`src/rtl/memory_access_pkg.sv`:
```
// Shared encodings for the memory-stage data access unit.
package memory_access_pkg;
  localparam int XLEN = 32;

  localparam logic [2:0] F3_B  = 3'b000;
  localparam logic [2:0] F3_H  = 3'b001;
  localparam logic [2:0] F3_W  = 3'b010;
  localparam logic [2:0] F3_BU = 3'b100;
  localparam logic [2:0] F3_HU = 3'b101;

  typedef enum logic [1:0] {S_IDLE, S_REQ, S_WAIT, S_DONE} state_e;
endpackage

```
`src/rtl/memory_access_mem_align.sv`:
```
// Byte-lane steering for stores, load extension and access legality checks.
module mem_align
  import memory_access_pkg::*;
(
  input  logic            is_load,
  input  logic            is_store,
  input  logic [2:0]      size,
  input  logic [XLEN-1:0] addr,
  input  logic [XLEN-1:0] store_data,
  input  logic [XLEN-1:0] rdata,
  output logic [XLEN-1:0] wdata,
  output logic [3:0]      wstrb,
  output logic [XLEN-1:0] load_data,
  output logic            misaligned,
  output logic            illegal
);
  logic [1:0]      lane;
  logic [XLEN-1:0] lane_data;

  always_comb begin
    lane      = addr[1:0];
    lane_data = rdata >> {lane, 3'b000};

    unique case (size)
      F3_B:    load_data = {{24{lane_data[7]}}, lane_data[7:0]};
      F3_BU:   load_data = {24'd0, lane_data[7:0]};
      F3_H:    load_data = {{16{lane_data[15]}}, lane_data[15:0]};
      F3_HU:   load_data = {16'd0, lane_data[15:0]};
      F3_W:    load_data = rdata;
      default: load_data = '0;
    endcase

    // Replicating the narrow datum lets the strobes alone pick the lane.
    unique case (size[1:0])
      2'b00:   wdata = {4{store_data[7:0]}};
      2'b01:   wdata = {2{store_data[15:0]}};
      default: wdata = store_data;
    endcase

    wstrb = 4'b0000;
    if (is_store) begin
      unique case (size)
        F3_B:    wstrb = 4'b0001 << lane;
        F3_H:    wstrb = 4'b0011 << lane;
        F3_W:    wstrb = 4'b1111;
        default: wstrb = 4'b0000;
      endcase
    end

    illegal = 1'b0;
    if (is_load)
      illegal = !(size inside {F3_B, F3_H, F3_W, F3_BU, F3_HU});
    else if (is_store)
      illegal = !(size inside {F3_B, F3_H, F3_W});

    misaligned = (is_load | is_store) &
                 (((size[1:0] == 2'b01) & addr[0]) |
                  ((size[1:0] == 2'b10) & (addr[1:0] != 2'b00)));
  end
endmodule

```
`src/rtl/memory_access.sv`:
```
// Memory-stage data access FSM: issues req/gnt/rvalid bus transactions and
// presents the result to writeback through memory_ready_o / M_valM_o.
module memory_access #(
  parameter int XLEN    = 32,
  parameter int TIMEOUT = 255
) (
  input  logic            clk_i,
  input  logic            rst_n,
  input  logic            execute_vaild_i,
  input  logic            write_back_allow_in_i,
  input  logic            ED_mem_read_i,
  input  logic            ED_mem_write_i,
  input  logic [2:0]      ED_mem_size_i,
  input  logic [XLEN-1:0] ED_valE_i,
  input  logic [XLEN-1:0] ED_store_data_i,
  input  logic            dmem_gnt_i,
  input  logic            dmem_rvalid_i,
  input  logic            dmem_err_i,
  input  logic [XLEN-1:0] dmem_rdata_i,
  output logic            dmem_req_o,
  output logic            dmem_we_o,
  output logic [XLEN-1:0] dmem_addr_o,
  output logic [XLEN-1:0] dmem_wdata_o,
  output logic [3:0]      dmem_wstrb_o,
  output logic [XLEN-1:0] M_valM_o,
  output logic            memory_ready_o,
  output logic            memory_allow_in_o,
  output logic            mem_fault_o
);
  import memory_access_pkg::*;

  localparam int CW = (TIMEOUT > 1) ? $clog2(TIMEOUT) : 1;

  state_e          state;
  logic [XLEN-1:0] data_q;
  logic            fault_q;
  logic [CW-1:0]   cnt;

  logic            is_load, is_store, acc, bad, go;
  logic            misaligned, illegal;
  logic [XLEN-1:0] load_data;

  assign is_load  = ED_mem_read_i;
  assign is_store = ED_mem_write_i & ~ED_mem_read_i;
  assign acc      = execute_vaild_i & (ED_mem_read_i | ED_mem_write_i);
  assign bad      = misaligned | illegal;
  // Gating with rst_n keeps the stage reporting ready while held in reset.
  assign go       = rst_n & acc & ~bad;

  mem_align u_align (
    .is_load    (is_load),
    .is_store   (is_store),
    .size       (ED_mem_size_i),
    .addr       (ED_valE_i),
    .store_data (ED_store_data_i),
    .rdata      (dmem_rdata_i),
    .wdata      (dmem_wdata_o),
    .wstrb      (dmem_wstrb_o),
    .load_data  (load_data),
    .misaligned (misaligned),
    .illegal    (illegal)
  );

  always_ff @(posedge clk_i or negedge rst_n) begin
    if (!rst_n) begin
      state   <= S_IDLE;
      data_q  <= '0;
      fault_q <= 1'b0;
      cnt     <= '0;
    end else begin
      unique case (state)
        S_IDLE: if (go) begin
          state <= dmem_gnt_i ? S_WAIT : S_REQ;
          cnt   <= '0;
        end
        S_REQ: if (dmem_gnt_i) begin
          state <= S_WAIT;
          cnt   <= '0;
        end
        S_WAIT: begin
          if (dmem_rvalid_i) begin
            data_q  <= is_store ? '0 : load_data;
            fault_q <= dmem_err_i;
            state   <= S_DONE;
          end else if (TIMEOUT > 0 && cnt == CW'(TIMEOUT - 1)) begin
            data_q  <= '0;
            fault_q <= 1'b1;
            state   <= S_DONE;
          end else begin
            cnt <= cnt + 1'b1;
          end
        end
        S_DONE: if (write_back_allow_in_i) state <= S_IDLE;
        default: state <= S_IDLE;
      endcase
    end
  end

  assign dmem_req_o        = rst_n & (((state == S_IDLE) & go) | (state == S_REQ));
  assign dmem_we_o         = dmem_req_o & is_store;
  assign dmem_addr_o       = {ED_valE_i[XLEN-1:2], 2'b00};
  assign memory_ready_o    = ((state == S_IDLE) & ~go) | (state == S_DONE);
  assign memory_allow_in_o = memory_ready_o & write_back_allow_in_i;
  assign M_valM_o          = (state == S_DONE) ? data_q : '0;
  assign mem_fault_o       = (state == S_DONE) ? fault_q
                           : ((state == S_IDLE) & rst_n & acc & bad);
endmodule
```
`config.mk`:
```
export PLATFORM = ihp-sg13g2
export DESIGN_NAME = memory_access
export DESIGN_NICKNAME = d
export VERILOG_FILES = /design/src/rtl/memory_access_pkg.sv /design/src/rtl/memory_access_mem_align.sv /design/src/rtl/memory_access.sv
export SDC_FILE = /design/constraint.sdc
export NUM_CORES = 1
export LEC_CHECK = 0
export BUFFER_PORTS_ARGS = -buffer_cell sg13g2_buf_2
export CAP_MARGIN = 20
export CORE_UTILIZATION = 45
export CTS_CLUSTER_SIZE = 6
export DETAILED_ROUTE_END_ITERATION = 8
export PLACE_DENSITY = 0.8
export SETUP_SLACK_MARGIN = 0.05
export SYNTH_ARGS = -nofsm -noshare
export SYNTH_HDL_FRONTEND = slang
export SYNTH_HIERARCHICAL = 1
export SYNTH_SLANG_ARGS = --single-unit
```
`constraint.sdc`:
```
create_clock -name clk_i -period 2.07 [get_ports clk_i]
set_input_delay 0.1035 -clock clk_i [delete_from_list [all_inputs] [get_ports clk_i]]
set_output_delay 0.1035 -clock clk_i [all_outputs]
set_load 0.1 [all_outputs]
```
`ihp-sg13g2_excerpts/config.mk`:
```
# Excerpt of ihp-sg13g2/config.mk
# A value set with ?= is a default, which the design's own settings replace.
export DONT_USE_CELLS += \
sg13g2_lgcp_1 \
sg13g2_sighold \
sg13g2_slgcp_1 \
sg13g2_dfrbp_2
export CORE_MARGIN ?= 17.5
export PLACE_DENSITY ?= 0.65
export MIN_ROUTING_LAYER    ?= Metal2
export MAX_ROUTING_LAYER    ?= Metal5
```
`ihp-sg13g2_excerpts/tech.lef`:
```
# Excerpt of ihp-sg13g2/lef/sg13g2_tech.lef
LAYER Metal1
  TYPE ROUTING ;
  DIRECTION HORIZONTAL ;
  PITCH 0.42 ;
  WIDTH 0.16 ;
END Metal1
LAYER Metal2
  TYPE ROUTING ;
  DIRECTION VERTICAL ;
  PITCH 0.48 ;
  WIDTH 0.20 ;
END Metal2
LAYER Metal3
  TYPE ROUTING ;
  DIRECTION HORIZONTAL ;
  PITCH 0.42 ;
  WIDTH 0.20 ;
END Metal3
LAYER Metal4
  TYPE ROUTING ;
  DIRECTION VERTICAL ;
  PITCH 0.48 ;
  WIDTH 0.20 ;
END Metal4
LAYER Metal5
  TYPE ROUTING ;
  DIRECTION HORIZONTAL ;
  PITCH 0.42 ;
  WIDTH 0.20 ;
END Metal5
# Excerpt of ihp-sg13g2/lef/sg13g2_stdcell.lef
SITE CoreSite
  CLASS CORE ;
  SIZE 0.48 BY 3.78 ;
END CoreSite
```
`ihp-sg13g2_excerpts/setRC.tcl`:
```
# Excerpt of ihp-sg13g2/setRC.tcl
# Resistance in kohm and capacitance in pF, per um of wire. Final timing uses extracted values instead.
set_layer_rc -layer Metal2 -resistance 2.53519E-03 -capacitance 1.69121E-04
set_layer_rc -layer Metal3 -resistance 1.54329E-03 -capacitance 1.82832E-04
set_layer_rc -layer Metal4 -resistance 6.31424E-04 -capacitance 1.66454E-04
set_layer_rc -layer Metal5 -resistance 6.84051E-04 -capacitance 8.57431E-05
set_wire_rc -signal -resistance 2.07259E-03 -capacitance 1.73072E-04
set_wire_rc -clock -resistance 2.48603E-03 -capacitance 1.44812E-04
```
`ihp-sg13g2_excerpts/cells.lib`:
```
/* Excerpt of the cell library that the flow read, with its values unchanged. It holds, for a
   selection of cell families, the type with the most instances after synthesis of the first run.
   Some cells of the worst setup path after layout of the first run are included. Delay tables are
   given for some arcs of that path, cut to the rows and columns near its slews and loads. The other
   tables are samples, cut to their first index points. Other cells, attributes and tables are
   omitted. */
/* ihp-sg13g2/lib/sg13g2_stdcell_typ_1p20V_25C.lib */
library (sg13g2_stdcell_typ_1p20V_25C) {
  delay_model : table_lookup;
  capacitive_load_unit (1,pf);
  leakage_power_unit : "1pW";
  time_unit : "1ns";
  voltage_unit : "1V";
  nom_temperature : 25;
  nom_voltage : 1.2;
  operating_conditions (sg13g2_stdcell_typ_1p20V_25C) {
    process : 1;
    temperature : 25;
    voltage : 1.2;
  }
  power_lut_template (POWER_7x7ds1) {
    variable_1 : input_transition_time;
    variable_2 : total_output_net_capacitance;
  }
  lu_table_template (TIMING_DELAY_7x7ds1) {
    variable_1 : input_net_transition;
    variable_2 : total_output_net_capacitance;
  }
  cell (sg13g2_and2_1) {
    area : 9.072;
    pin (X) {
      direction : "output";
      function : "(A*B)";
      timing () {
        related_pin : "B";
        timing_sense : positive_unate;
        timing_type : combinational;
        cell_rise (TIMING_DELAY_7x7ds1) {
          index_1 ("0.0186, 0.0966, 0.174");
          index_2 ("0.001, 0.0234");
          values ( \
            "0.0708644, 0.139707", \
            "0.101782, 0.171414", \
            "0.12286, 0.19369" \
          );
        }
      }
    }
    pin (A) {
      direction : "input";
      capacitance : 0.00254256;
      rise_capacitance : 0.00254437;
      fall_capacitance : 0.00254074;
    }
    pin (B) {
      direction : "input";
      capacitance : 0.00253612;
      rise_capacitance : 0.0025895;
      fall_capacitance : 0.00248274;
    }
  }
  cell (sg13g2_buf_1) {
    area : 7.2576;
    cell_leakage_power : 110.317;
    pin (X) {
      direction : "output";
      function : "A";
      timing () {
        related_pin : "A";
        timing_sense : positive_unate;
        timing_type : combinational;
        cell_rise (TIMING_DELAY_7x7ds1) {
          index_1 ("0.0186, 0.0966, 0.174");
          index_2 ("0.001, 0.0234, 0.039");
          values ( \
            "0.0497009, 0.115315, 0.158891", \
            "0.0829743, 0.149228, 0.192875", \
            "0.103788, 0.170779, 0.214343" \
          );
        }
      }
    }
    pin (A) {
      direction : "input";
      capacitance : 0.00226339;
      rise_capacitance : 0.00229273;
      fall_capacitance : 0.00223405;
    }
  }
  cell (sg13g2_buf_2) {
    area : 9.072;
    pin (X) {
      direction : "output";
      function : "A";
      timing () {
        related_pin : "A";
        timing_sense : positive_unate;
        timing_type : combinational;
        cell_rise (TIMING_DELAY_7x7ds1) {
          index_1 ("0.0186, 0.0966, 0.174");
          index_2 ("0.001, 0.0468, 0.078, 0.1296");
          values ( \
            "0.0560683, 0.126202, 0.169967, 0.241918", \
            "0.0935084, 0.164723, 0.20844, 0.280341", \
            "0.117733, 0.190429, 0.234213, 0.306203" \
          );
        }
      }
    }
    pin (A) {
      direction : "input";
      capacitance : 0.00261926;
      rise_capacitance : 0.002663;
      fall_capacitance : 0.00257552;
    }
  }
  cell (sg13g2_dfrbpq_1) {
    area : 48.9888;
    pin (Q) {
      direction : "output";
      function : "IQ";
      timing () {
        related_pin : "CLK";
        timing_sense : non_unate;
        timing_type : rising_edge;
        cell_rise (TIMING_DELAY_7x7ds1) {
          index_1 ("0.0186, 0.0966, 0.174");
          index_2 ("0.001, 0.0234");
          values ( \
            "0.156312, 0.221556", \
            "0.193883, 0.259702", \
            "0.219552, 0.28525" \
          );
        }
      }
    }
    pin (CLK) {
      direction : "input";
      capacitance : 0.00276968;
      rise_capacitance : 0.00296935;
      fall_capacitance : 0.00253673;
    }
    pin (D) {
      direction : "input";
      capacitance : 0.00141962;
      rise_capacitance : 0.00140953;
      fall_capacitance : 0.00142972;
    }
    pin (RESET_B) {
      direction : "input";
      capacitance : 0.00508666;
      rise_capacitance : 0.00509659;
      fall_capacitance : 0.00507838;
    }
    ff (IQ,IQN) {
      clear : "RESET_B'";
      clocked_on : "CLK";
      next_state : "D";
    }
  }
  cell (sg13g2_nand2_1) {
    area : 7.2576;
    cell_leakage_power : 81.2456;
    pin (Y) {
      direction : "output";
      function : "!(A*B)";
      internal_power () {
        related_pin : "B";
        rise_power (POWER_7x7ds1) {
          index_1 ("0.0186, 0.0966, 0.174");
          index_2 ("0.001, 0.0234, 0.039");
          values ( \
            "0.00191815, 0.00206323, 0.00203896", \
            "0.00176814, 0.00192937, 0.00193448", \
            "0.00188254, 0.00186873, 0.00190522" \
          );
        }
      }
    }
    pin (A) {
      direction : "input";
      capacitance : 0.00288593;
      rise_capacitance : 0.00292764;
      fall_capacitance : 0.00284422;
    }
    pin (B) {
      direction : "input";
      capacitance : 0.00297812;
      rise_capacitance : 0.00309603;
      fall_capacitance : 0.0028602;
    }
  }
  cell (sg13g2_o21ai_1) {
    area : 9.072;
    cell_leakage_power : 126.64;
    pin (Y) {
      direction : "output";
      function : "!((A1+A2)*B1)";
    }
    pin (A1) {
      direction : "input";
      capacitance : 0.00337155;
      rise_capacitance : 0.00346418;
      fall_capacitance : 0.00327892;
    }
    pin (A2) {
      direction : "input";
      capacitance : 0.0033406;
      rise_capacitance : 0.00352754;
      fall_capacitance : 0.00315366;
    }
    pin (B1) {
      direction : "input";
      capacitance : 0.00320963;
      rise_capacitance : 0.00329962;
      fall_capacitance : 0.00311964;
    }
  }
}
```
**After elaboration in Yosys (flattened, before gate mapping)**

Index checks and enable logic that the tools add are counted.

- Logic and storage cells: 86
- Input port bits: 108
- Output and inout port bits: 105
- Bits in registers: 43

- Eq/ne operators: 16
- Add/sub/neg operators: 1
- Shift operators: 3
- Bitwise logic cells: 24
- Reductions and logical operators: 13
- Mux-type cells: 25

Operators by type and width:

| cell | count |
|---|---|
| $pmux W32 S5 | 1 |
| $mux W32 | 4 |
| $pmux W32 S2 | 1 |
| $mux W8 | 4 |
| $shr A32 B5 Y16 | 1 |
| $pmux W8 S3 | 1 |
| $and A1 B1 Y1 | 15 |
| $mux W2 | 6 |
| $pmux W4 S3 | 1 |
| $ne A2 B2 Y1 const B | 5 |
| $add A8 B1 Y8 const B | 1 |
| $eq A8 B8 Y1 const B | 1 |
| $pmux W2 S4 | 1 |
| $eq A2 B2 Y1 const B | 3 |
| $eq A3 B3 Y1 const B | 2 |
| $or A1 B1 Y1 | 6 |
| $reduce_bool A3 Y1 | 2 |
| $mux W1 | 5 |
| $reduce_and A5 Y1 | 1 |
| $reduce_bool A5 Y1 | 1 |
| $eq A2 B1 Y1 const B | 2 |
| $logic_not A2 Y1 | 2 |
| $mux W4 | 1 |
| $reduce_and A4 Y1 | 1 |
| 10 further kinds | 14 |

**Logic depth before layout (Yosys ltp)**

Gate-level depths: netlist of the first run.

- Depth in word-level cells: 12
- Depth in mapped cells: 10
- Gate-level depth less buffers: 9

**Cells and area by module**

Netlist of the first run, hierarchy kept.

Modules (own cells, without submodules):

| module | sequential area each (um^2) | instances | cells each | area each (um^2) |
|---|---|---|---|---|
| memory_access | 2,106.5 | 1 | 298 | 4,303.5 |
| mem_align | 0.0 | 1 | 215 | 2,238.3 |

**Least setup slack after synthesis of the first run**

No wires, ideal clock.

- Kind: input to output
- Start: input ED_mem_size_i[1]
- End: output dmem_we_o
- Slack: 0.237 ns
- Data required time: 1.966 ns
- Cell stages on the path: 9
- Arrival: 1.729 ns
- Buffers on the path: 2
- Path through: buf_1 -> buf_1 -> a21oi_1 -> nor3_1 -> nor2_1 -> nand3_1 -> nand2b_1 -> and3_1 -> and2_1

- Cells in the longest elaborated chain, start to end: 12
- Elaborated cells between the ends (all ways): 24
- Those cells by class: eq/ne (6); mux (2); bitwise (11); reduce/logical (5)

Ends and longest elaborated chain:

| item | RTL line | text |
|---|---|---|
| start, declared | memory_access.sv:13 | `input logic [2:0] ED_mem_size_i,` |
| $eq A3 B1 Y1, or another cell as far along | memory_access_mem_align.sv:52, memory_access_mem_align.sv:54 |  |
| $reduce_bool A3 Y1 | memory_access_mem_align.sv:54 | `illegal = !(size inside {F3_B, F3_H, F3_W});` |
| $logic_not A1 Y1 | memory_access_mem_align.sv:54 |  |
| $mux W1 | memory_access_mem_align.sv:53 | `else if (is_store)` |
| $mux W1 (*) | memory_access_mem_align.sv:51 | `if (is_load)` |
| via illegal | memory_access.sv:40 | `logic misaligned, illegal;` |
| $or A1 B1 Y1 (*) | memory_access.sv:46 | `assign bad = misaligned \| illegal;` |
| $not A1 Y1 (*) | memory_access.sv:48 | `assign go = rst_n & acc & ~bad;` |
| $and A1 B1 Y1 (*) | memory_access.sv:48 |  |
| $and A1 B1 Y1 (*) | memory_access.sv:99 | `assign dmem_req_o = rst_n & (((state == S_IDLE) & go) \| (state == S_REQ));` |
| $or A1 B1 Y1 (*) | memory_access.sv:99 |  |
| $and A1 B1 Y1 (*) | memory_access.sv:99 |  |
| via dmem_req_o | memory_access.sv:20 | `output logic dmem_req_o,` |
| $and A1 B1 Y1 (*) | memory_access.sv:100 | `assign dmem_we_o = dmem_req_o & is_store;` |
| end, declared | memory_access.sv:21 | `output logic dmem_we_o,` |

The timed path passes the listed nets; every way through them passes the cells marked *.

**Worst setup path in the final report of the first run**

- Start: register state[0]
- End: output M_valM_o[16]

- Cells in the longest elaborated chain, start to end: 2

Ends and longest elaborated chain:

| item | RTL line | text |
|---|---|---|
| start, declared | memory_access.sv:34 | `state_e state;` |
| start signal, assigned | memory_access.sv:73 | `state <= dmem_gnt_i ? S_WAIT : S_REQ;` |
| $eq A2 B2 Y1 | memory_access.sv:104 | `assign M_valM_o = (state == S_DONE) ? data_q : '0;` |
| $mux W32 | memory_access.sv:104 |  |
| end, declared | memory_access.sv:25 | `output logic [XLEN-1:0] M_valM_o,` |

Every way passes these cells.

**The excerpt's cells in the synthesized netlist of the first run**

Instances and area:

| cell type | count | area (um^2) |
|---|---|---|
| nand2_1 | 107 | 776.6 |
| o21ai_1 | 62 | 562.5 |
| buf_1 | 60 | 435.5 |
| and2_1 | 51 | 462.7 |
| dfrbpq_1 | 43 | 2,106.5 |
| buf_2 | 6 | 54.4 |
| types not in the excerpt (25) | 184 | 2,143.8 |
| all cells | 513 | 6,541.9 |

**Slew, load and delay along the final worst setup path of the first run**

Extracted parasitics: loads include the wires, and delays are computed at the effective capacitance, not at the whole load.

- Kind: register to output
- Launch clock arrival: 0.2318 ns

Arc by arc:

| cell type | arc | edges | wire delay to the input (ns) | input transition (ns) | fanout | load (pF) | arc delay (ns) |
|---|---|---|---|---|---|---|---|
| dfrbpq_1 | CLK to Q | rise to rise | 0.0000 | 0.0438 | 2 | 0.0094 | 0.1929 |
| buf_1 | A to X | rise to rise | 0.0001 | 0.0478 | 8 | 0.0339 | 0.1572 |
| and2_1 | B to X | rise to rise | 0.0005 | 0.1438 | 2 | 0.0067 | 0.1325 |
| buf_1 | A to X | rise to rise | 0.0000 | 0.0418 | 8 | 0.0285 | 0.1396 |
| buf_2 | A to X | rise to rise | 0.0003 | 0.1221 | 7 | 0.0258 | 0.1400 |
| buf_1 | A to X | rise to rise | 0.0006 | 0.0643 | 8 | 0.0315 | 0.1574 |
| and2_1 | B to X | rise to rise | 0.0007 | 0.1341 | 1 | 0.0053 | 0.1255 |
| buf_2 | A to X | rise to rise | 0.0001 | 0.0367 | 1 | 0.1060 | 0.2163 |

- Arrival: 1.4978 ns
- Data required time: 1.9665 ns
- Slack: 0.4687 ns

==> results of run 1 <==
-- cell type report --
| class | count | area (µm²) | share of cell area [%] |
|---|---|---|---|
| flip-flops and latches | 43 | 2110 | 27.2 |
| repair buffers | 199 | 1720 | 22.2 |
| clock inverters | 5 | 27.2 | 0.352 |
| clock buffers | 9 | 131 | 1.69 |
| tie cells | 2 | 14.5 | 0.188 |
| multi-input cells | 384 | 3690 | 47.6 |
| inverters | 10 | 54.4 | 0.703 |
-- critical path, stage by stage (launching register included) --
cell and delay [ns]:
dfrbpq_1 0.19, buf_1 0.16, and2_1 0.13, buf_1 0.14, buf_2 0.14, buf_1 0.16, and2_1 0.13, buf_2 0.22
-- cell usage in the layout (no fill, tap or decap), types with 10 or more instances in the layout --
| cell | count |
|---|---|
| a21oi_2 | 10 |
| buf_2 | 151 |
| a21oi_1 | 22 |
| dfrbpq_1 | 43 |
| a22oi_1 | 23 |
| buf_1 | 48 |
| and2_1 | 51 |
| nand3_1 | 15 |
| mux2_1 | 27 |
| nor2_1 | 11 |
| nand2b_1 | 22 |
| inv_1 | 15 |
| o21ai_1 | 62 |
| nand2_1 | 107 |
-- worst paths after layout --
path	startpoint	endpoint	cells past startpoint
max	state[0]	M_valM_o[16]	7
max reg2reg	cnt[1]	data_q[9]	6
min in group asynchronous	rst_n	state[1]	1
min	write_back_allow_in_i	state[0]	2
max in group asynchronous	rst_n	data_q[15]	4
min reg2reg	data_q[29]	data_q[29]	2
-- synthesized netlist by cell type, drive strengths merged --
cell and n:
dfrbpq 43, nand4 3, o21ai 62, mux2 27, or3 1, a21oi 32, nand2 107, and2 51
nor3 3, xor2 1, a21o 2, a221oi 3, nand3 15, or2 3, nand2b 22, inv 10
nor2 12, and3 2, buf 75, nor2b 13, nor4 2, a22oi 23, tielo 1
-- kinds of logic after synthesis --
family	after synthesis	synth area share, %
other	1	0.111
buffers and inverters	85	11.3
XOR/XNOR	1	0.222
AND/OR/NAND/NOR	234	29.9
AO/OA/AOI/OAI	122	18.7
flip-flops	43	32.2
multiplexers	27	7.49
-- through the flow --
step                area (µm²)  utilization [%]  hold slack [ns]  std cells
global route              7740             55.0           0.0112        652
global placement          7580             53.9            0.207        638
floorplan                 6550                -            0.182        514
detailed placement        7580             53.9            0.207        638
CTS                       7740             55.0           0.0199        652
finish                    7740             55.0           0.0320        652
-- layer usage --
| layer | global-route usage (%) | vias to the layer above | wire [µm] | share of wire, % |
|---|---|---|---|---|
| Metal1 | - | 1990 | - | - |
| Metal2 | 23.1 | 1818 | 8300 | 48 |
| Metal3 | 16.0 | 149 | 8250 | 48 |
| Metal4 | 0.0946 | 0 | 753 | 4.4 |
| Metal5 | 0 | - | 0 | 0 |
-- sequential cells by signal (all words and copies together), names as in the netlist --
name	count
state	2
fault_q	1
cnt	8
data_q	32
-- where the power goes --
part	switching, mW	internal [mW]
sequential	0.0968	1.45
clock	0.195	0.167
combinational	1.04	0.372
==> impl_summary.log, run 1 <==
[metrics] number of warning messages in the yosys log: 4
[metrics] deepest clock path buffer count: 2
[metrics] post-synth design cell area: 6540 µm²
[metrics] Port Buffer Count: 150
[metrics] Finish-stage setup viols: 0
[metrics] antenna violations before repair: 0
[metrics] Overflow after GRT: 0
[metrics] # fillers: ~840
[metrics] worst-skew pair later-pin latency: between 0.2 and 0.25 ns
[metrics] largest net degree at the start of global routing: 9
[metrics] maximum fanout encountered on the critical timing path: 8
[metrics] Hold Crit Class: in -> reg
[metrics] Core Rows: 31
[metrics] post-CTS sizing: 0
[metrics] Iter 0 DRT Violations: around 370
[metrics] Tap Cells: 0
[metrics] via-per-instance ratio: between 6 and 7
[metrics] Detail Placement HPWL: about 15000 µm
[metrics] final weighted congestion in routability-driven placement: 0.635
[metrics] Tcrit/Tclk final: 77.4%
[metrics] portion of synthesized cell area occupied by the leading cell type: about 32%
[metrics] final count of hold timing violations: 0
[metrics] area of the placeable core: ~14000 µm²
[metrics] Die W: around 160 µm
[metrics] CTS clock-pin slew for the worst setup and hold paths: around 0.040 ns
[metrics] number of inserted diodes: 0
[metrics] number of buffers created by CTS: 9
[metrics] Critical Path End Type: output port
[metrics] TritonCTS Sinks: 43
[metrics] layout cell share with drive strength beyond 1: around 27%
[metrics] routed via count: approximately 4000
[metrics] critical path startpoint category: register
[metrics] Final Critical Period: about 1.6 ns
[metrics] power per cell area: roughly 430 nW/µm²
[metrics] Max Cap Viol: 0
[metrics] Max-slew headroom: between 80% and 90%
[metrics] max-fanout violation count: 0
[metrics] NumNets Final: 757
[metrics] number of global-route vias before repair: approximately 4000
[metrics] Worst Max-Slew Pin Slew: 0.339 ns
[metrics] slack of the worst reg-to-reg path: roughly 0.68 ns
[metrics] Initial Util: a little under half
[metrics] portion of the post-synthesis area used by sequential elements: around 32%
[metrics] height of the chip: ~160 µm
[metrics] sum of negative setup slack: 0 ns
[metrics] worst setup path category: reg -> out
[metrics] Clock Skews: 0.00712 ns
[metrics] Area contributors post-synth: dfrbpq_1, nand2_1, o21ai_1, mux2_1, and2_1
[metrics] worst supply voltage drop on vdd: ~7.2 mV
[metrics] wire length of the first global-routing pass: around 26000 µm
[metrics] Total Power: between 3 and 4 mW
[metrics] area leader, netlist: dfrbpq_1
[metrics] signed area change from the synthesized netlist to the final layout: 18.3%
[metrics] DRT Wirelength: about 17000 µm
[metrics] peak clock frequency supported by timing: 624 MHz
[metrics] CP Data Required Time: just under 2 ns
[metrics] H-tree level count: 3
[metrics] GRT Resource Usage Total: roughly a tenth
[metrics] cts-stage hold buffer count: 0
[metrics] number of buffers inserted by post-CTS setup repair: 0
[metrics] number of remaining DRC errors: 0
[metrics] synthesized flop and latch total: 43
[metrics] mean area per synthesized cell: roughly 13 µm²
[metrics] CTS tree: done
[metrics] unrepaired setup endpoints after global routing: no
[metrics] die area: between 20000 and 25000 µm²
[metrics] worst slack, placed: ~0.5 ns
[metrics] root cell of the clock tree: buf_4
[metrics] arrival time of data at the critical path endpoint: 1.50 ns
[metrics] distinct cell type count after synthesis: 31
[metrics] total I/O pin count: approximately 210
[metrics] run status: finished, final reports clean
[metrics] final critical-path setup slack: 0.469 ns
[metrics] leakage power of the design: approximately 430 nW
[metrics] Final Max Tran Viols: 0
[metrics] Initial DRT Pass Iterations: 5
[metrics] gate count after technology mapping: between 500 and 600
[metrics] average detailed-routed wire length per instance: between 20 and 30 µm
[metrics] number of nets with antenna violations after detailed routing: 0
No activity file was read; power rests on OpenSTA's default activity.
==> inputs of run 2 (changes only) <==
==> constraint.sdc (replaced) <==
create_clock -name clk_i -period 1.55 [get_ports clk_i]
set_input_delay 0.0775 -clock clk_i [delete_from_list [all_inputs] [get_ports clk_i]]
set_output_delay 0.0775 -clock clk_i [all_outputs]
set_load 0.1 [all_outputs]
==> run 2 against run 1 <==
Sequential share of layout area down 0.91 points. Wire length is 3.9% higher. Utilization up 2.0 points. Design area up 3.6%. Die area is the same. Combinational power increased by 49%. Clock skew is 0.0015 ns higher. Critical path depth grew 3. Setup slack lost 0.34 ns. Clock-buffer cell count unchanged. Largest cell class unchanged. Highest routed layer is now Metal5.
==> impl_summary.log, run 2 (synthesis results as in run 1) <==
[metrics] number of nets with antenna violations after detailed routing: 0 (unchanged)
[metrics] H-tree level count: 3 (unchanged)
[metrics] power per cell area: 586 nW/µm² (was 430 nW/µm²)
[metrics] final count of hold timing violations: 0 (unchanged)
[metrics] sequential share of power: 44.4% (was 46.6%)
[metrics] CP Data Required Time: 1.47 ns (was 1.97 ns)
[metrics] part of the power in combinational logic: 45.2% (was 42.6%)
[metrics] largest registers: data_q (32), cnt (8), state (2) (unchanged)
[metrics] cts-stage hold buffer count: 0 (unchanged)
[metrics] switching share of power: 39.3% (was 40.2%)
[metrics] detailed-routing wirelength on Metal2: 8540 µm (was 8300 µm)
[metrics] total I/O pin count: 213 (unchanged)
[metrics] Worst Max-Slew Pin Slew: 0.324 ns (was 0.339 ns)
[metrics] Die W: 156 µm (unchanged)
[metrics] Hold Crit Class: in -> reg (unchanged)
[metrics] master of the slowest instance on the critical path: and3_2 (was buf_2)
[metrics] Metal4 wire length: 1350 µm (was 753 µm)
[metrics] Final Max Tran Viols: 0 (unchanged)
[metrics] total buffers and inverters traversed by the critical path: 2 (was 5)
[metrics] clock share of power: 10.4% (was 10.9%)
[metrics] maximum fanout encountered on the critical timing path: 5 (was 8)
[metrics] worst-skew pair later-pin latency: 0.23 ns (was 0.24 ns)
[metrics] final critical-path setup slack: 0.133 ns (was 0.469 ns)
[metrics] peak clock frequency supported by timing: slightly above 700 MHz
[metrics] most common cell after layout, fill and taps aside: buf_2 (unchanged)
[metrics] sum of negative setup slack: 0 ns (unchanged)
[metrics] number of buffers created by CTS: 9 (unchanged)
[metrics] DRT Wirelength: 18000 µm (was 17300 µm)
[metrics] Detail Placement HPWL: 15200 µm (was 14500 µm)
[metrics] Initial DRT Pass Iterations: 5 (unchanged)
[metrics] arrival time of data at the critical path endpoint: 1.34 ns (was 1.50 ns)
[metrics] Tap Cells: 0 (unchanged)
[metrics] Metal3 routed WL: 8080 µm (was 8250 µm)
[metrics] number of flip-flops in the largest register: 32 (unchanged)
[metrics] final cell utilization of the core: 57.0% (was 55.0%)
[metrics] signed area change from the synthesized netlist to the final layout: 22.5% (was 18.3%)
[metrics] Max-slew headroom: 87.1% (was 86.5%)
[metrics] worst supply voltage drop on vdd: 13.7 mV (was 7.22 mV)
[metrics] number of inserted diodes: 0 (unchanged)
[metrics] cell family with the largest share of critical-path delay: simple AND/OR/NAND/NOR gates (was buffers and inverters)
[metrics] unrepaired setup endpoints after global routing: no (unchanged)
[metrics] deepest clock path buffer count: 2 (unchanged)
[metrics] Tcrit/Tclk final: around 91%
[metrics] Largest stage delay, worst path: 0.19 ns (was 0.22 ns)
[metrics] Initial Util: 46.5% (unchanged)
[metrics] # fillers: 829 (was 843)
[metrics] Core Rows: 31 (unchanged)
[metrics] Finish-stage setup viols: 0 (unchanged)
[metrics] multi-input gate area in the final layout: 3690 µm² (about the same)
[metrics] final weighted congestion in routability-driven placement: 0.620 (was 0.635)
[metrics] routed via count: 4101 (was 3957)
[metrics] NumNets Final: 768 (was 757)
[metrics] leakage power of the design: 422 nW (was 433 nW)
[metrics] max-fanout violation count: 0 (unchanged)
[metrics] worst slack, placed: 0.147 ns (was 0.489 ns)
[metrics] die area: 24200 µm² (unchanged)
[metrics] run status: finished, final reports clean (unchanged)
[metrics] Final Critical Period: around 1.4 ns
[metrics] critical path startpoint category: primary input (was register)
[metrics] critical-path cell list: buf_2 > nor2_1 > nand2b_1 > a21oi_1 > nor2_1 > nand3_1 > nand2b_1 > and3_2 > and2_2 > buf_16 (was buf_1 > and2_1 > buf_1 > buf_2 > buf_1 > and2_1 > buf_2)
[metrics] Overflow after GRT: 0 (unchanged)
[metrics] average detailed-routed wire length per instance: 27.1 µm (was 26.5 µm)
[metrics] Clock Skews: 0.00859 ns (was 0.00712 ns)
[metrics] Critical Path End Type: output port (unchanged)
[metrics] CTS clock-pin slew for the worst setup and hold paths: 0.04 ns (about the same)
[metrics] number of remaining DRC errors: 0 (unchanged)
[metrics] CTS tree: done (unchanged)
[metrics] height of the chip: 156 µm (unchanged)
[metrics] Iter 0 DRT Violations: 341 (was 368)
[metrics] most frequent cells in the layout: buf_2, nand2_1, o21ai_1 (unchanged)
[metrics] wire length of the first global-routing pass: 27400 µm (was 26200 µm)
[metrics] number of global-route vias before repair: 4013 (was 3981)
[metrics] via-per-instance ratio: 6.19 (was 6.07)
[metrics] largest net degree at the start of global routing: 9 (unchanged)
[metrics] Port Buffer Count: 150 (unchanged)
[metrics] worst setup path category: in -> out (was reg -> out)
[metrics] power spent charging and discharging nets: 1.85 mW (was 1.34 mW)
[metrics] area of the placeable core: 14100 µm² (unchanged)
[metrics] Total Power: 4.70 mW (was 3.33 mW)
[metrics] root cell of the clock tree: buf_4 (unchanged)
[metrics] register name with the most flops: data_q (unchanged)
[metrics] GRT Resource Usage Total: 9.99% (was 9.61%)
[metrics] register area: 2110 µm² (about the same)
[metrics] layout cell share with drive strength beyond 1: 27.9% (was 27.0%)
[metrics] Max Cap Viol: 0 (unchanged)
[metrics] TritonCTS Sinks: 43 (unchanged)
[metrics] antenna violations before repair: 0 (unchanged)
[metrics] cell internal power dissipation: 2.85 mW (was 1.99 mW)
[metrics] slack of the worst reg-to-reg path: 0.21 ns (was 0.68 ns)
## run 2: changes by cell type in the layout (fill, tap and decap cells not counted), sizes merged
cell  delta
buf     +11
## run 2: layer usage
metal | track usage (%) | vias to the layer above | part of all wire [%]
Metal3 | 15.4 | 231 | 45
Metal5 | 0 | - | 0.078
Metal4 | 0.719 | 6 | 7.5
Metal1 | - | 2009 | -
Metal2 | 25.0 | 1855 | 47
## run 2: final timing paths
kind | startpoint | cells past startpoint | end
max | ED_valE_i[0] | 10 | dmem_we_o
min | write_back_allow_in_i | 2 | state[1]
max reg2reg | cnt[3] | 6 | data_q[21]
min reg2reg | data_q[18] | 2 | data_q[18]
max in group asynchronous | rst_n | 4 | data_q[18]
min in group asynchronous | rst_n | 1 | data_q[24]
## run 2: cell type report
cell class                      count  area share (%)
Multi-Input combinational cell    384            46.1
Sequential cell                    43            26.3
Timing Repair Buffer              210            24.8
Clock buffer                        9            1.63
Inverter                           10           0.679
Clock inverter                      5           0.340
Tie cell                            2           0.181
## run 2: what timing repair did
action,CTS,global route
endpoints found under the setup margin,0,27
setup buffers,0,3
gates resized for setup,0,4
## run 2: per-stage QoR
step                area [µm²]  hold slack [ns]  std cells
floorplan                 6560            0.156        514
global placement          7830            0.155        646
detailed placement        7830            0.155        646
CTS                       7990           0.0173        660
global route              8010           0.0109        663
finish                    8010           0.0221        663
## run 2: power groups by stage
stage / clock, mW / sequential, mW / combinational (mW)
finish: 0.490 / 2.09 / 2.12
global placement: 0 / 2.09 / 2.06
CTS: 0.498 / 2.08 / 2.11
detailed placement: 0 / 2.11 / 2.10
global route: 0.541 / 2.12 / 2.26
floorplan: 0 / 2.05 / 1.68
==> inputs of run 3 (changes only) <==
--- a/config.mk
+++ b/config.mk
@@ -10,6 +10,7 @@
 export CORE_UTILIZATION = 45
 export CTS_CLUSTER_SIZE = 6
 export DETAILED_ROUTE_END_ITERATION = 8
+export GPL_TIMING_DRIVEN = 0
 export PLACE_DENSITY = 0.8
 export SETUP_SLACK_MARGIN = 0.05
 export SYNTH_ARGS = -nofsm -noshare
==> run 3 against run 2 <==
Clock skew fell by 0.0032 ns. Sequential power is essentially flat. Global-route usage is 1.4 points higher. Sequential share of layout area shrank 3.3 points. Flip-flop and latch count stayed put. Wire length is 14% higher. Via count is 7.6% higher. Fmax is 2.2% lower. Cell count up 13%. Critical path depth increased by 3. Design area increased by 14%. Combinational power grew 17%. Largest power group unchanged. Critical path type unchanged.
==> impl_summary.log, run 3 (synthesis results as in run 1) <==
[metrics] most heavily used metal layer in global routing: Metal2 (unchanged)
[metrics] CTS tree: done (unchanged)
[metrics] slack of the worst reg-to-reg path: 0.16 ns (was 0.21 ns)
[metrics] number of buffers created by CTS: 9 (unchanged)
[metrics] CTS clock-pin slew for the worst setup and hold paths: 0.05 ns (was 0.04 ns)
[metrics] CP Data Required Time: 1.47 ns (about the same)
[metrics] peak clock frequency supported by timing: 690 MHz (was 705 MHz)
[metrics] Initial DRT Pass Iterations: 4 (was 5)
[metrics] register name with the most flops: data_q (unchanged)
[metrics] number of inserted diodes: 0 (unchanged)
[metrics] number of nets with antenna violations after detailed routing: 0 (unchanged)
[metrics] Final Max Tran Viols: 0 (unchanged)
[metrics] capture point of the worst reg-to-reg path: data_q[3] (was data_q[21])
[metrics] max-fanout violation count: 0 (unchanged)
[metrics] cell depth of the worst flop-to-flop path: 9 (was 6)
[metrics] number of flip-flops in the largest register: 32 (unchanged)
[metrics] Critical Path End Type: output port (unchanged)
[metrics] final weighted congestion in routability-driven placement: 0.642 (was 0.620)
[metrics] Max-slew headroom: 87.9% (was 87.1%)
[metrics] capture point of the critical path: dmem_we_o (unchanged)
[metrics] root cell of the clock tree: buf_4 (unchanged)
[metrics] height of the chip: 156 µm (unchanged)
[metrics] Tcrit/Tclk final: 93.5% (was 91.4%)
[metrics] NumNets Final: 856 (was 768)
[metrics] Detail Placement HPWL: 17000 µm (was 15200 µm)
[metrics] deepest clock path buffer count: 2 (unchanged)
[metrics] number of global-route vias before repair: 4477 (was 4013)
[metrics] worst setup path category: in -> out (unchanged)
[metrics] total I/O pin count: 213 (unchanged)
[metrics] Overflow after GRT: 0 (unchanged)
[metrics] power per cell area: 552 nW/µm² (was 586 nW/µm²)
[metrics] Initial Util: 46.5% (unchanged)
[metrics] arrival time of data at the critical path endpoint: 1.37 ns (was 1.34 ns)
[metrics] Clock Skews: 0.00543 ns (was 0.00859 ns)
[metrics] Worst Max-Slew Pin Slew: 0.304 ns (was 0.324 ns)
[metrics] average detailed-routed wire length per instance: 27.3 µm (was 27.1 µm)
[metrics] signed area change from the synthesized netlist to the final layout: 40.0% (was 22.5%)
[metrics] Die W: 156 µm (unchanged)
[metrics] Hold Crit Class: in -> reg (unchanged)
[metrics] sum of negative setup slack: 0 ns (unchanged)
[metrics] largest net degree at the start of global routing: 9 (unchanged)
[metrics] Final Critical Period: 1.45 ns (was 1.42 ns)
[metrics] via-per-instance ratio: 5.87 (was 6.19)
[metrics] Max Cap Viol: 0 (unchanged)
[metrics] most common cell after layout, fill and taps aside: buf_2 (unchanged)
[metrics] leakage power of the design: 378 nW (was 422 nW)
[metrics] final critical-path setup slack: 0.100 ns (was 0.133 ns)
[metrics] placed cells: 732 (was 646)
[metrics] unrepaired setup endpoints after global routing: yes (was no)
[metrics] DRT Wirelength: 20500 µm (was 18000 µm)
[metrics] H-tree level count: 3 (unchanged)
[metrics] critical path startpoint category: primary input (unchanged)
[metrics] TritonCTS Sinks: 43 (unchanged)
[metrics] final count of hold timing violations: 0 (unchanged)
[metrics] start point of the critical path: ED_mem_size_i[1] (was ED_valE_i[0])
[metrics] largest registers: data_q (32), cnt (8), state (2) (unchanged)
[metrics] routed via count: 4411 (was 4101)
[metrics] most frequent cells in the layout: buf_2, nand2_1, buf_1 (was buf_2, nand2_1, o21ai_1)
[metrics] worst-skew pair later-pin latency: 0.23 ns (about the same)
[metrics] Core Rows: 31 (unchanged)
[metrics] Metal4 global-route usage: 0.151% (was 0.719%)
[metrics] launching point of the worst reg2reg path: cnt[1] (was cnt[3])
[metrics] Metal2 Usage GRT: 28.5% (was 25.0%)
[metrics] GRT Resource Usage Total: 11.4% (was 9.99%)
[metrics] die area: 24200 µm² (unchanged)
[metrics] Iter 0 DRT Violations: 455 (was 341)
[metrics] antenna violations before repair: 0 (unchanged)
[metrics] Total Power: 5.06 mW (was 4.70 mW)
[metrics] area of the placeable core: 14100 µm² (unchanged)
[metrics] Finish-stage setup viols: 0 (unchanged)
[metrics] number of remaining DRC errors: 0 (unchanged)
[metrics] routing usage on Metal3: 18.1% (was 15.4%)
[metrics] Port Buffer Count: 177 (was 150)
[metrics] layout cell share with drive strength beyond 1: 32.0% (was 27.9%)
[metrics] worst slack, placed: -0.382 ns (was 0.147 ns)
[metrics] number of non-filler instances in the completed layout: 751 (was 663)
[metrics] maximum fanout encountered on the critical timing path: 8 (was 5)
[metrics] wire length of the first global-routing pass: 31000 µm (was 27400 µm)
[metrics] Tap Cells: 0 (unchanged)
[metrics] run status: finished, final reports clean (unchanged)
[metrics] worst supply voltage drop on vdd: 13.2 mV (was 13.7 mV)
run 3: changes by cell type in the layout (fill, tap and decap cells not counted):
| cell | previous run | this run |
|---|---|---|
| buf_1 | 56 | 89 |
| buf_16 | 5 | 1 |
| buf_2 | 149 | 163 |
| buf_4 | 9 | 20 |
| buf_8 | 0 | 33 |
| dlygate4sd3_1 | 0 | 1 |
| nor2_1 | 11 | 10 |
| nor2_2 | 1 | 2 |
run 3: report_power, final:
part | internal, mW | switching [mW]
Combinational | 0.843 | 1.65
Sequential | 1.94 | 0.133
Clock | 0.223 | 0.269
run 3: layer usage:
metal	part of all wire, %	vias to the layer above	wire (µm)
Metal1	-	2188	-
Metal2	49	2028	10100
Metal3	45	191	9310
Metal4	5.2	4	1070
Metal5	0.039	-	8
run 3: worst min-delay path by stage:
stage | startpoint | depth (start not counted) | slack (ns) | endpoint
finish | dmem_gnt_i | 3 | 0.06 | state[1]
floorplan | write_back_allow_in_i | 1 | 0.16 | state[1]
global route | dmem_gnt_i | 3 | 0.03 | state[1]
CTS | write_back_allow_in_i | 2 | 0.005 | state[0]
global placement | write_back_allow_in_i | 2 | 0.25 | state[0]
detailed placement | write_back_allow_in_i | 2 | 0.25 | state[1]
run 3: critical path: stages:
cell and delay [ns]:
buf_2 0.08, buf_2 0.10, buf_4 0.10, buf_4 0.09, buf_8 0.09, a21oi_1 0.07
nor3_1 0.05, nor2_2 0.10, nand3_1 0.12, nand2b_1 0.09, and3_2 0.16, and2_2 0.11
buf_8 0.11
run 3: timing repair:
item                                    in CTS  in global routing
gates resized for setup                     65                 18
endpoints found under the setup margin      57                 60
pin swaps                                    1                  4
setup buffers                                2                  2
hold buffers                                 0                  1
hold endpoints to repair                     0                  2
run 3: final cells by class:
class | count | area, µm²
timing repair buffer | 223 | 2420
clock inverter | 5 | 27.2
sequential | 43 | 2110
multi-input combinational | 384 | 3700
tie | 2 | 14.5
inverter | 10 | 54.4
fill | 743 | 4900
buffer | 75 | 700
clock buffer | 9 | 131
run 3: stage by stage:
step	area [µm²]	hold slack [ns]	util [%]
after floorplan	6560	0.156	-
after global placement	8160	0.248	58.1
after detailed placement	8460	0.250	60.2
after CTS	9050	0.00485	64.4
after global routing	9160	0.0264	65.1
final	9160	0.0567	65.1
